## src/rtl/bitsim_pkg.sv

```systemverilog
// Shared widths, FSM state type and bit-position helpers for the essential-bit datapath.
package bitsim_pkg;

  localparam int unsigned POS_W  = 3;
  localparam int unsigned MASK_W = 8;
  localparam int unsigned CNT_W  = 4;

  typedef enum logic {
    ACCUM = 1'b0,
    HOLD  = 1'b1
  } state_t;

  // Position 0 addresses the MSB of the mask.
  function automatic logic [MASK_W-1:0] pos_to_onehot(input logic [POS_W-1:0] pos);
    logic [MASK_W-1:0] msb;
    msb = {1'b1, {(MASK_W-1){1'b0}}};
    return msb >> pos;
  endfunction

  function automatic logic [CNT_W-1:0] popcount(input logic [MASK_W-1:0] m);
    logic [CNT_W-1:0] c;
    c = '0;
    for (int i = 0; i < MASK_W; i++) c = c + CNT_W'(m[i]);
    return c;
  endfunction

endpackage

```

## src/rtl/pdecoder_3to8_accum_if.sv

```systemverilog
// Position-beat input stream and rebuilt-word output stream of the decoder.
interface pdecoder_3to8_accum_if;

  logic                            in_valid;
  logic                            in_ready;
  logic [bitsim_pkg::POS_W-1:0]    in_pos;
  logic                            in_zero;
  logic                            in_last;
  logic                            out_valid;
  logic                            out_ready;
  logic [bitsim_pkg::MASK_W-1:0]   out_mask;
  logic [bitsim_pkg::CNT_W-1:0]    out_count;
  logic                            out_err;

  modport master (
    output in_valid, in_pos, in_zero, in_last, out_ready,
    input  in_ready, out_valid, out_mask, out_count, out_err
  );

  modport slave (
    input  in_valid, in_pos, in_zero, in_last, out_ready,
    output in_ready, out_valid, out_mask, out_count, out_err
  );

endinterface

```

## src/rtl/pdecoder_3to8.sv

```systemverilog
// Combinational 3-bit position to one-hot mask decode, enabled for non-zero beats.
module pdecoder_3to8
  import bitsim_pkg::*;
(
  input  logic [POS_W-1:0]  pos,
  input  logic              zero,
  output logic [MASK_W-1:0] onehot_c,
  output logic              en_c
);

  assign onehot_c = pos_to_onehot(pos);
  assign en_c     = !zero;

endmodule

```

## src/rtl/pdecoder_3to8_accum.sv

```systemverilog
// Rebuilds an 8-bit mask from a stream of bit-position beats and holds it until taken.
module pdecoder_3to8_accum
  import bitsim_pkg::*;
#(
  parameter int unsigned MAX_TERMS = 8
) (
  input  logic                  clk,
  input  logic                  reset,
  pdecoder_3to8_accum_if.slave  bus
);

  state_t              state, state_n;
  logic [MASK_W-1:0]   acc_mask, mask_n;
  logic [CNT_W-1:0]    term_cnt, cnt_n;
  logic                err_acc, err_n;
  logic [MASK_W-1:0]   onehot;
  logic                en;
  logic                accept;
  logic [CNT_W-1:0]    pop_n;

  pdecoder_3to8 u_dec (
    .pos      (bus.in_pos),
    .zero     (bus.in_zero),
    .onehot_c (onehot),
    .en_c     (en)
  );

  assign bus.in_ready  = (state == ACCUM) || bus.out_ready;
  assign bus.out_valid = (state == HOLD);
  assign accept        = bus.in_valid && bus.in_ready;
  assign pop_n         = popcount(mask_n);

  always_ff @(posedge clk) begin
    if (reset) state <= ACCUM;
    else       state <= state_n;
  end

  // Next accumulator value and next state; term_cnt saturates at MAX_TERMS+1.
  always_comb begin
    mask_n  = acc_mask;
    cnt_n   = term_cnt;
    err_n   = err_acc;
    state_n = state;
    if (accept && en) begin
      mask_n = acc_mask | onehot;
      if ((acc_mask & onehot) != '0) err_n = 1'b1;
      if (term_cnt >= CNT_W'(MAX_TERMS)) err_n = 1'b1;
      if (term_cnt <= CNT_W'(MAX_TERMS)) cnt_n = term_cnt + CNT_W'(1);
    end
    case (state)
      ACCUM:   if (accept && bus.in_last) state_n = HOLD;
      HOLD:    if (bus.out_ready) state_n = (accept && bus.in_last) ? HOLD : ACCUM;
      default: state_n = ACCUM;
    endcase
  end

  // A last beat publishes the word and leaves a cleared accumulator behind.
  always_ff @(posedge clk) begin
    if (reset) begin
      acc_mask      <= '0;
      term_cnt      <= '0;
      err_acc       <= 1'b0;
      bus.out_mask  <= '0;
      bus.out_count <= '0;
      bus.out_err   <= 1'b0;
    end else if (accept) begin
      if (bus.in_last) begin
        acc_mask      <= '0;
        term_cnt      <= '0;
        err_acc       <= 1'b0;
        bus.out_mask  <= mask_n;
        bus.out_count <= pop_n;
        bus.out_err   <= err_n;
      end else begin
        acc_mask <= mask_n;
        term_cnt <= cnt_n;
        err_acc  <= err_n;
      end
    end
  end

endmodule

```

## src/flat_wrapper.sv

```systemverilog
// flat-port wrapper written by rule: the top's interface ports become plain ports
module pdecoder_3to8_accum_flat import bitsim_pkg::*;
#(
  parameter int unsigned MAX_TERMS = 8
)
  (clk, reset, bus_in_valid, bus_in_pos, bus_in_zero, bus_in_last, bus_out_ready, bus_in_ready, bus_out_valid, bus_out_mask, bus_out_count, bus_out_err);
  pdecoder_3to8_accum_if bus_i ();
  input  logic clk;
  input  logic reset;
  input wire logic [$bits(bus_i.in_valid)-1:0] bus_in_valid;
  input wire logic [$bits(bus_i.in_pos)-1:0] bus_in_pos;
  input wire logic [$bits(bus_i.in_zero)-1:0] bus_in_zero;
  input wire logic [$bits(bus_i.in_last)-1:0] bus_in_last;
  input wire logic [$bits(bus_i.out_ready)-1:0] bus_out_ready;
  output wire logic [$bits(bus_i.in_ready)-1:0] bus_in_ready;
  output wire logic [$bits(bus_i.out_valid)-1:0] bus_out_valid;
  output wire logic [$bits(bus_i.out_mask)-1:0] bus_out_mask;
  output wire logic [$bits(bus_i.out_count)-1:0] bus_out_count;
  output wire logic [$bits(bus_i.out_err)-1:0] bus_out_err;
  assign bus_i.in_valid = bus_in_valid;
  assign bus_i.in_pos = bus_in_pos;
  assign bus_i.in_zero = bus_in_zero;
  assign bus_i.in_last = bus_in_last;
  assign bus_i.out_ready = bus_out_ready;
  assign bus_in_ready = bus_i.in_ready;
  assign bus_out_valid = bus_i.out_valid;
  assign bus_out_mask = bus_i.out_mask;
  assign bus_out_count = bus_i.out_count;
  assign bus_out_err = bus_i.out_err;
  pdecoder_3to8_accum #(.MAX_TERMS(MAX_TERMS)) u_core (.clk(clk), .reset(reset), .bus(bus_i));
endmodule
```

## config.mk

```make
export PLATFORM = ihp-sg13g2
export DESIGN_NAME = pdecoder_3to8_accum_flat
export DESIGN_NICKNAME = d
export VERILOG_FILES = /design/src/rtl/bitsim_pkg.sv /design/src/rtl/pdecoder_3to8_accum_if.sv /design/src/rtl/pdecoder_3to8.sv /design/src/rtl/pdecoder_3to8_accum.sv /design/src/flat_wrapper.sv
export SDC_FILE = /design/constraint.sdc
export NUM_CORES = 1
export LEC_CHECK = 0
export ABC_AREA = 1
export BUFFER_PORTS_ARGS = -buffer_cell sg13g2_buf_2
export CORE_MARGIN = 20
export CORE_UTILIZATION = 35
export CTS_CLUSTER_DIAMETER = 100
export DETAILED_ROUTE_END_ITERATION = 6
export PLACE_DENSITY = 0.55
export SYNTH_ARGS = -nofsm -noshare
export SYNTH_HDL_FRONTEND = slang
export SYNTH_HIERARCHICAL = 1
export SYNTH_SLANG_ARGS = --single-unit
```

## constraint.sdc

```tcl
create_clock -name clk -period 1.8 [get_ports clk]
set_input_delay 0 -clock clk [delete_from_list [all_inputs] [get_ports clk]]
set_output_delay 0 -clock clk [all_outputs]
set_load 0.01 [all_outputs]
```

==> impl_metrics.py, run 1 <==
metrics = {
    "routing": {
        "wl_per_cell_um": 18.5,
        "routed_wl_um": 4700,
        "vias": 1328,
        "vias_per_cell": 5.23,
        "antenna_left": 0,
        "drc_errors": 0,
        "drtIter0Drc": 34,
        "dr.pass1.iters": 4,
    },
    "sta": {
        "tightest_slew_ns": 0.263,
        "slew_headroom_pct": 89.5,
        "period_share_pct": 92.8,
        "finalSetupViolCount": 0,
        "finClkSkew_ns": 0.00431,
        "layout_min_cycle_time_ns": 1.67,
        "rsz0062_at_grt": "yes",
        "hold-worst-slack_ns": 0.0125,
        "report.final.slew_viol_count": 0,
        "final_hold_viol_count": 0,
        "max_freq_ghz": 0.599,
        "drv_fanout": 0,
        "setup_ws_ns": 0.130,
    },
    "global_route": {
        "grt_max_degree": 9,
        "grtUsageTotal_pct": 4.08,
        "grt_remaining_overflow": 0,
        "antenna_found_initial": 0,
        "grt_pass1_wl_um": 7370,
        "grt_pass1_vias": 1280,
    },
    "yosys": {
        "yosys_warnings": 5,
        "avgSynthCellArea_um2": 14.6,
        "ys_ff_latch": 27,
        "synth_area_leaders": "dfrbpq_1 (48%), a21oi_1 (8.0%), nand2_1 (6.1%), nand3_1 (5.0%), nor2_1 (4.8%)",
        "synth.cell_area_um2": 2740,
        "synthTopCellsByCount": "dfrbpq_1 (27), a21oi_1 (24), nand2_1 (23)",
        "netlist.area_leader.share_pct": 48.3,
        "synth-main-ff-cell": "dfrbpq_1",
        "yosysMostFrequentCell": "dfrbpq_1",
        "ys_types": 23,
        "netlist_instances": 188,
        "synth_top_area_cell": "dfrbpq_1",
        "seq_area_frac_synth_pct": 48.3,
    },
    "floorplanning": {
        "die_x_um": 128,
        "die-area_um2": 16500,
        "start_util_pct": 37.5,
        "io_pins": 24,
        "core_um2": 7300,
        "taps": 0,
        "rows": 22,
        "die_y_um": 128,
    },
    "outcome": {
        "status": "completed",
    },
    "placed_design": {
        "placed_area_um2": 3150,
        "io_buffers": 23,
        "hpwl_um": 3720,
        "gp_congestion": 0.477,
        "dp_worst_setup_slack_ns": 0.0924,
    },
    "setup_path": {
        "worstSetupPathType": "reg2reg",
        "endpoint_kind": "flop",
        "crit_path_end": "u_core/bus.out_count[2]",
        "slowest_delay_ns": 0.20,
        "r2r_start": "u_core/bus.out_valid",
        "r2r_cells": 16,
        "timing.critical_path.cells": "nand2_2 -> nand3_1 -> buf_4 -> nor2b_1 -> nor2_2 -> nand2_2 -> nand3_1 -> nand3_1 -> nand3_1 -> nand3_1 -> a21oi_2 -> xnor2_1 -> nand2_1 -> nand2_1 -> nand2_2 -> a21oi_2",
        "crit_fanout": 4,
        "cp.arrival_ns": 1.75,
        "timing.rr.end": "u_core/bus.out_count[2]",
        "cp-start-kind": "flop",
        "crit_path_top_delay_cell": "dfrbpq_1",
        "crit_buf_inv": 1,
        "ff2ff_setup_slack_ns": 0.13,
        "cp_common_cell": "nand3_1",
        "critPathLaunch": "u_core/bus.out_valid",
        "cp.depth": 16,
        "crit_required_ns": 1.88,
        "cp_top_family": "simple AND/OR/NAND/NOR gates",
    },
    "power": {
        "power.switching_mw": 0.210,
        "clockPowerShare_pct": 19.3,
        "netSwitchingFraction_pct": 17.5,
        "p_int_mw": 0.990,
        "peakVddDrop_mv": 2.08,
        "p_comb_share_pct": 10.1,
        "p_seq_share_pct": 70.6,
        "powerDensity_nw_per_um2": 359,
        "power_mw": 1.20,
        "leakage_nw": 255,
    },
    "layout": {
        "syn_to_final_growth_pct": 22.1,
        "seq_area_um2": 1320,
        "stdcell_area_um2": 3340,
        "fillCellCount": 481,
        "antenna_cells": 0,
        "multi_input_area_um2": 1240,
        "utilization_pct": 45.7,
        "finalNetCount": 264,
        "drive_gt1_share_pct": 24.8,
    },
    "clocking": {
        "clk_path_buf_depth": 2,
        "cts.sinks": 27,
        "cts_tree": "done",
        "htree_levels": 2,
        "cts_root_buf": "buf_4",
        "clk_pin_slew_ns": 0.05,
        "clock_latency_ns": 0.20,
        "cts_buffers": 5,
    },
    "run": {
        "max-cap-violations": 0,
    },
    "hold_path": {
        "hold_path.class": "in2reg",
        "min-delay-start": "bus_in_last",
    },
}
## metrics by stage
stage | cells | TNS (ns)
detailed placement | 239 | 0
CTS | 246 | 0
floorplan | 214 | 0
global placement | 239 | 0
global route | 254 | -0.0450
finish | 254 | 0
## worst min-delay path by stage
stage | end | slack (ns) | depth (start not counted)
6_report | u_core/term_cnt[0] | 0.01 | 4
5_1_grt | u_core/term_cnt[0] | 0.02 | 4
4_1_cts | u_core/term_cnt[0] | 0.007 | 4
3_5_place_dp | u_core/bus.out_valid | 0.15 | 2
3_3_place_gp | u_core/bus.out_valid | 0.15 | 2
2_1_floorplan | u_core/bus.out_valid | 0.05 | 1
## what timing repair did
action	in CTS	in global routing
endpoints found under the hold margin	3	0
setup endpoints to repair	0	3
setup buffers	0	8
hold buffers	1	0
gates resized for setup	0	9
## metal layers
layer   track usage, %  wire length (um)  part of all wire [%]
Metal2            9.33              2410                    51
Metal3            7.21              2250                    48
Metal4               0                45                  0.96
Metal5               0                 0                     0
## worst min-delay path, delay by kind of cell
kind | cells | cell delay (ns)
buffers and inverters | 1 | 0.06
and+or+nand+nor | 2 | 0.07
AOI/OAI and AO/OA | 1 | 0.05
## power groups by stage
stage / registers [mW] / logic (mW) / clock network, mW
2_1_floorplan: 0.861 / 0.0703 / 0
3_3_place_gp: 0.859 / 0.116 / 0
3_5_place_dp: 0.859 / 0.116 / 0
4_1_cts: 0.847 / 0.118 / 0.240
5_1_grt: 0.848 / 0.138 / 0.263
6_report: 0.847 / 0.121 / 0.231
## flip-flops by register name, indices dropped and copies added (netlist names)
signal / flops
u_core/err_acc: 1
u_core/bus.out_mask: 8
u_core/bus.out_err: 1
u_core/bus.out_count: 4
u_core/acc_mask: 8
u_core/bus.out_valid: 1
u_core/term_cnt: 4
## cells in the final DEF (no fill, tap or decap), drive strengths merged
| master | synthesis | final |
|---|---|---|
| nand3 | 15 | 15 |
| o21ai | 14 | 14 |
| buf | 5 | 43 |
| inv | 25 | 26 |
| nor2 | 20 | 20 |
| nor2b | 7 | 7 |
| nand4 | 2 | 2 |
| a21o | 1 | 1 |
| nor3 | 8 | 8 |
| a221oi | 2 | 2 |
| nand2b | 1 | 1 |
| nand2 | 29 | 29 |
| a21oi | 28 | 28 |
| dfrbpq | 27 | 27 |
| tiehi | 1 | 27 |
| dlygate4sd3 | 0 | 1 |
| xnor2 | 3 | 3 |
## area by class of cell
| type | count | area share [%] |
|---|---|---|
| sequential | 27 | 39.6 |
| multi-input combinational | 130 | 37.2 |
| timing repair buffer | 39 | 10.3 |
| tie | 27 | 5.87 |
| inverter | 25 | 4.73 |
| clock buffer | 5 | 2.17 |
| clock inverter | 1 | 0.163 |
## cell families after synthesis
group	Yosys count	synth area share, %
other	1	0.265
buffers and inverters	30	7.10
XOR/XNOR	3	1.59
flip-flops	27	48.3
AND/OR/NAND/NOR	82	26.5
AO/OA/AOI/OAI	45	16.2
(Power assumes the default switching activity.)
==> run 2, diff against run 1 <==
Settings changed: BUFFER_PORTS_ARGS -buffer_cell sg13g2_buf_2 to not set, CTS_CLUSTER_SIZE set to 8, DONT_BUFFER_PORTS set to 1, PLACE_DENSITY 0.55 to 0.51.
==> run 2 against run 1 <==
Against the previous run:
- sequential share of layout area up 1.7 points
- non-clock buffer count shrank 14
- routed wire length up 6.0%
- clock-buffer cell count is the same
- sequential cell count is the same
- clock power decreased by 2%
- largest cell class unchanged
==> impl_metrics.py, run 2 (synthesized netlist as in run 1, its figures left out) <==
metrics = {
    "routing": {
        "dr.pass1.iters": 4,
        "drc_errors": 0,
        "route.metal4.wl_um": 113,
        "wl_metal2_um": 2670,
        "wl_per_cell_um": 20.8,
        "vias": 1303,
        "vias_per_cell": 5.43,
        "antenna_left": 0,
        "wl_metal3_um": 2200,
        "drtIter0Drc": 47,
        "routed_wl_um": 4980,
    },
    "hold_path": {
        "hold_path.class": "in2reg",
        "min-delay-start": "bus_in_last",
        "min_delay_path_depth": 3,
        "min_to": "u_core/bus.out_valid",
    },
    "run": {
        "max-cap-violations": 0,
    },
    "global_route": {
        "grt_remaining_overflow": 0,
        "grtUsageTotal_pct": 4.30,
        "grt_pass1_wl_um": 7770,
        "grt_pass1_vias": 1268,
        "grt_max_degree": 9,
        "antenna_found_initial": 0,
    },
    "sta": {
        "finalSetupViolCount": 0,
        "max_freq_ghz": 0.579,
        "rsz0062_at_grt": "yes",
        "drv_fanout": 0,
        "finClkSkew_ns": 0.00528,
        "setup_ws_ns": 0.0727,
        "report.final.slew_viol_count": 0,
        "layout_min_cycle_time_ns": 1.73,
        "final_hold_viol_count": 0,
        "slew_headroom_pct": 87.9,
        "period_share_pct": 96.0,
        "tightest_slew_ns": 0.302,
    },
    "floorplanning": {
        "die_y_um": 128,
        "rows": 22,
        "core_um2": 7300,
        "taps": 0,
        "start_util_pct": 37.5,
        "die_x_um": 128,
        "die-area_um2": 16500,
        "io_pins": 24,
    },
    "clocking": {
        "cts.sinks": 27,
        "cts_tree": "done",
        "cts_buffers": 5,
        "clk_pin_slew_ns": 0.05,
        "clk_path_buf_depth": 2,
        "clock_latency_ns": 0.20,
        "cts_root_buf": "buf_4",
        "htree_levels": 2,
    },
    "placed_design": {
        "hpwl_um": 3990,
        "dp_worst_setup_slack_ns": 0.0336,
        "io_buffers": 0,
        "gp_congestion": 0.467,
        "dp_cells": 219,
    },
    "layout": {
        "finalNetCount": 250,
        "syn_to_final_growth_pct": 17.2,
        "final_cell_mix": "tiehi (27), dfrbpq_1 (26), a21oi_1 (23)",
        "reg_top3": "u_core/acc_mask: 8 flops, u_core/bus.out_mask: 8 flops",
        "fin_cells": 240,
        "fillCellCount": 468,
        "drive_gt1_share_pct": 17.1,
        "final_common_cell": "tiehi",
        "antenna_cells": 0,
    },
    "outcome": {
        "status": "completed",
    },
    "setup_path": {
        "endpoint_kind": "flop",
        "timing.rr.end": "u_core/bus.out_count[2]",
        "crit_fanout": 8,
        "crit_required_ns": 1.87,
        "cp.arrival_ns": 1.80,
        "cp-start-kind": "flop",
        "ff2ff_setup_slack_ns": 0.07,
        "r2r_cells": 17,
        "worstSetupPathType": "reg2reg",
        "r2r_start": "u_core/bus.out_valid",
    },
    "power": {
        "leakage_nw": 265,
        "power_mw": 1.18,
        "powerDensity_nw_per_um2": 369,
        "peakVddDrop_mv": 3.03,
    },
}
run 2: cell types whose count changed in the layout (fill, tap and decap cells not counted), sizes merged:
cell,before,now
buf,43,28
dlygate4sd3,1,2
run 2: cell type report:
type	count	area, um^2	area share [%]
sequential	27	1320	41.3
multi-input combinational	130	1240	38.7
timing repair buffer	25	209	6.50
tie	27	196	6.11
inverter	25	158	4.92
clock buffer	5	72.6	2.26
clock inverter	1	5.44	0.170
run 2: worst max path at each step:
stage	to	slack, ns	startpoint	cells after the start
after floorplan	u_core/bus.out_count[2]	0.22	u_core/bus.out_valid	16
after global placement	u_core/bus.out_count[2]	0.1	u_core/bus.out_valid	16
after detailed placement	u_core/bus.out_count[2]	0.03	u_core/bus.out_valid	16
after CTS	u_core/bus.out_count[2]	0.01	u_core/bus.out_valid	17
after global routing	u_core/bus.out_count[2]	-0.06	u_core/bus.out_valid	17
final	u_core/bus.out_count[2]	0.07	u_core/bus.out_valid	17
run 2: power by group:
| part | switching (mW) | total, mW | internal [mW] |
|---|---|---|---|
| Combinational | 0.0635 | 0.102 | 0.0385 |
| Sequential | 0.0157 | 0.855 | 0.839 |
| Clock | 0.122 | 0.227 | 0.104 |
run 2: per-stage QoR:
stage / util [%] / hold WS, ns / TNS, ns / area, um^2
2_1_floorplan: - / 0.0527 / 0 / 2920
3_3_place_gp: 40.6 / 0.0571 / 0 / 2960
3_5_place_dp: 40.6 / 0.0643 / 0 / 2960
4_1_cts: 42.1 / 0.0191 / 0 / 3070
5_1_grt: 43.9 / 0.0751 / -0.117 / 3210
6_report: 43.9 / 0.0630 / 0 / 3210
run 2: what timing repair did:
action / CTS / global route
endpoints found under the hold margin: 6 / 0
resized for setup: 0 / 9
hold buffers: 2 / 0
setup buffers: 0 / 13
setup endpoints to repair: 0 / 4
run 2: critical path: stages (launching register included):
cell and delay (ns):
dfrbpq_2 0.21, nand2_2 0.04, nand3_1 0.08, buf_4 0.10, inv_4 0.05, a21oi_2 0.09, inv_2 0.05, nand3_1 0.12
nand3_1 0.09, nand3_1 0.17, buf_1 0.12, a21oi_2 0.07, a21oi_2 0.05, xnor2_1 0.12, nand2_1 0.08, nand2_1 0.04
nand2_1 0.06, a21oi_2 0.06
run 2: routing by layer:
metal | track usage (%) | part of all wire, % | vias up
Metal5 | 0 | 0 | -
Metal2 | 10.8 | 54 | 565
Metal4 | 0.0579 | 2.3 | 0
Metal3 | 6.86 | 44 | 19
Metal1 | - | - | 719
==> run 3, diff against run 2 <==
Settings changed: PLACE_DENSITY 0.51 to 0.58, SLEW_MARGIN set to 5.
==> run 3 against run 2 <==
Against the previous run:
- die area unchanged
- routed wire length decreased by 8.3%
- setup slack improved by 0.064 ns
- final cell count decreased by 2.1%
- final area decreased by 1.8%
- largest cell class unchanged
- largest power group unchanged
==> impl_metrics.py, run 3 (synthesized netlist as in run 1, its figures left out) <==
metrics = {
    "power": {
        "peakVddDrop_mv": 2.27,
        "powerDensity_nw_per_um2": 373,
        "leakage_nw": 263,
    },
    "setup_path": {
        "r2r_start": "u_core/bus.out_valid",
        "ff2ff_setup_slack_ns": 0.14,
        "crit_path_top_delay_cell": "dfrbpq_2",
        "cp.arrival_ns": 1.74,
        "worstSetupPathType": "reg2reg",
        "endpoint_kind": "flop",
        "cp-start-kind": "flop",
        "crit_required_ns": 1.88,
        "timing.critical_path.cells": "nand2_2 -> nand3_1 -> buf_4 -> nor2b_1 -> nor2_2 -> nand2_2 -> nand3_1 -> nand3_1 -> nand3_1 -> buf_1 -> nand3_1 -> nand3_1 -> nand2_2 -> nor2b_2 -> nand3_1 -> nand2_1 -> a21oi_2",
        "slowest_delay_ns": 0.19,
        "r2r_cells": 17,
        "timing.rr.end": "u_core/bus.out_count[2]",
        "cp_common_cell": "nand3_1",
        "crit_fanout": 4,
    },
    "global_route": {
        "grt_max_degree": 9,
        "grtUsageTotal_pct": 4.02,
        "antenna_found_initial": 0,
        "grt_remaining_overflow": 0,
        "grt_pass1_wl_um": 7190,
        "grt_pass1_vias": 1256,
    },
    "layout": {
        "antenna_cells": 0,
        "fillCellCount": 488,
        "final_common_cell": "tiehi",
        "drive_gt1_share_pct": 14.9,
        "finalNetCount": 245,
        "reg_top3": "u_core/acc_mask: 8 flops, u_core/bus.out_mask: 8 flops",
        "fin_cells": 235,
        "final_cell_mix": "tiehi (27), dfrbpq_1 (26), a21oi_1 (24)",
        "syn_to_final_growth_pct": 15.1,
    },
    "floorplanning": {
        "taps": 0,
        "io_pins": 24,
        "die_y_um": 128,
        "core_um2": 7300,
        "die_x_um": 128,
        "die-area_um2": 16500,
        "start_util_pct": 37.5,
        "rows": 22,
    },
    "clocking": {
        "clk_pin_slew_ns": 0.05,
        "cts_root_buf": "buf_4",
        "cts.sinks": 27,
        "clk_path_buf_depth": 2,
        "htree_levels": 2,
        "cts_buffers": 5,
        "cts_tree": "done",
        "clock_latency_ns": 0.19,
    },
    "sta": {
        "finClkSkew_ns": 0.00461,
        "totalNegativeSetupSlack_ns": 0,
        "drv_fanout": 0,
        "period_share_pct": 92.4,
        "tightest_slew_ns": 0.250,
        "slew_headroom_pct": 90.0,
        "max_freq_ghz": 0.601,
        "finalSetupViolCount": 0,
        "report.final.slew_viol_count": 0,
        "final_hold_viol_count": 0,
        "layout_min_cycle_time_ns": 1.66,
    },
    "placed_design": {
        "dp_cells": 219,
        "io_buffers": 0,
        "gp_congestion": 0.475,
        "hpwl_um": 3660,
    },
    "routing": {
        "dr.pass1.iters": 4,
        "vias": 1248,
        "vias_per_cell": 5.31,
        "routed_wl_um": 4570,
        "antenna_left": 0,
        "drtIter0Drc": 27,
        "wl_per_cell_um": 19.4,
        "drc_errors": 0,
    },
    "hold_path": {
        "min-delay-start": "reset",
        "min_to": "u_core/bus.out_count[3]",
        "min_delay_path_depth": 3,
        "hold_path.class": "in2reg",
    },
    "outcome": {
        "status": "completed",
    },
    "run": {
        "max-cap-violations": 0,
    },
}
## run 3: cell count changes in the layout (fill, tap and decap cells not counted)
cell	before	now
buf_1	21	17
nand2_1	18	20
nand2_2	11	9
nor2b_1	1	3
nor2b_2	6	4
a21oi_1	23	24
a21oi_2	5	4
buf_2	1	0
## run 3: how the worst max path moves through the flow
| stage | start | end | cells past startpoint | slack [ns] |
|---|---|---|---|---|
| floorplan | u_core/bus.out_valid | u_core/bus.out_count[2] | 16 | 0.22 |
| global placement | u_core/bus.out_valid | u_core/bus.out_count[2] | 16 | 0.14 |
| detailed placement | u_core/bus.out_valid | u_core/bus.out_count[2] | 16 | 0.08 |
| CTS | u_core/bus.out_valid | u_core/bus.out_count[2] | 16 | 0.07 |
| global route | u_core/bus.out_valid | u_core/bus.out_count[2] | 17 | -0.01 |
| finish | u_core/bus.out_valid | u_core/bus.out_count[2] | 17 | 0.14 |
## run 3: stage by stage
step | utilization (%) | hold slack, ns | setup slack (ns) | power [mW] | cell area, um^2
after floorplan | - | 0.0527 | 0.218 | 0.931 | 2920
after global placement | 40.5 | 0.0575 | 0.137 | 0.952 | 2960
after detailed placement | 40.5 | 0.0571 | 0.0837 | 0.952 | 2960
after CTS | 42.1 | 0.00822 | 0.0687 | 1.18 | 3070
after global routing | 43.1 | 0.0266 | -0.0140 | 1.22 | 3150
final | 43.1 | 0.00477 | 0.137 | 1.17 | 3150
## run 3: timing repair
item | in CTS | in global routing
hold buffers | 2 | 0
setup buffers | 0 | 8
gates resized for setup | 0 | 4
setup endpoints to repair | 0 | 4
endpoints found under the hold margin | 3 | 0
## run 3: layout make-up
cell class              instances  area [um^2]  share of cell area, %
multi-input cells             130         1220                   38.8
clock inverters                 1         5.44                  0.173
tie cells                      27          196                   6.22
clock buffers                   5         72.6                   2.30
inverters                      25          158                   5.01
flip-flops and latches         27         1320                   42.1
repair buffers                 20          171                   5.41
## run 3: worst max-delay path, delay by kind of cell, from the launching register on
kind                   cells  cell delay (ns)
AO/OA/AOI/OAI              1             0.05
buffers and inverters      2             0.19
flip-flops                 1             0.19
AND/OR/NAND/NOR           14             1.09
## run 3: routing by layer
metal	up-vias	track usage [%]	wire length (um)
Metal4	0	0	12
Metal3	4	7.21	2230
Metal5	-	0	0
Metal2	533	9.07	2320
Metal1	711	-	-
## run 3: where the power goes
group          internal, mW  total [mW]  switching (mW)
Combinational        0.0352      0.0946          0.0594
Clock                 0.104       0.225           0.121
Sequential            0.839       0.854          0.0146
Total                 0.979        1.17           0.195
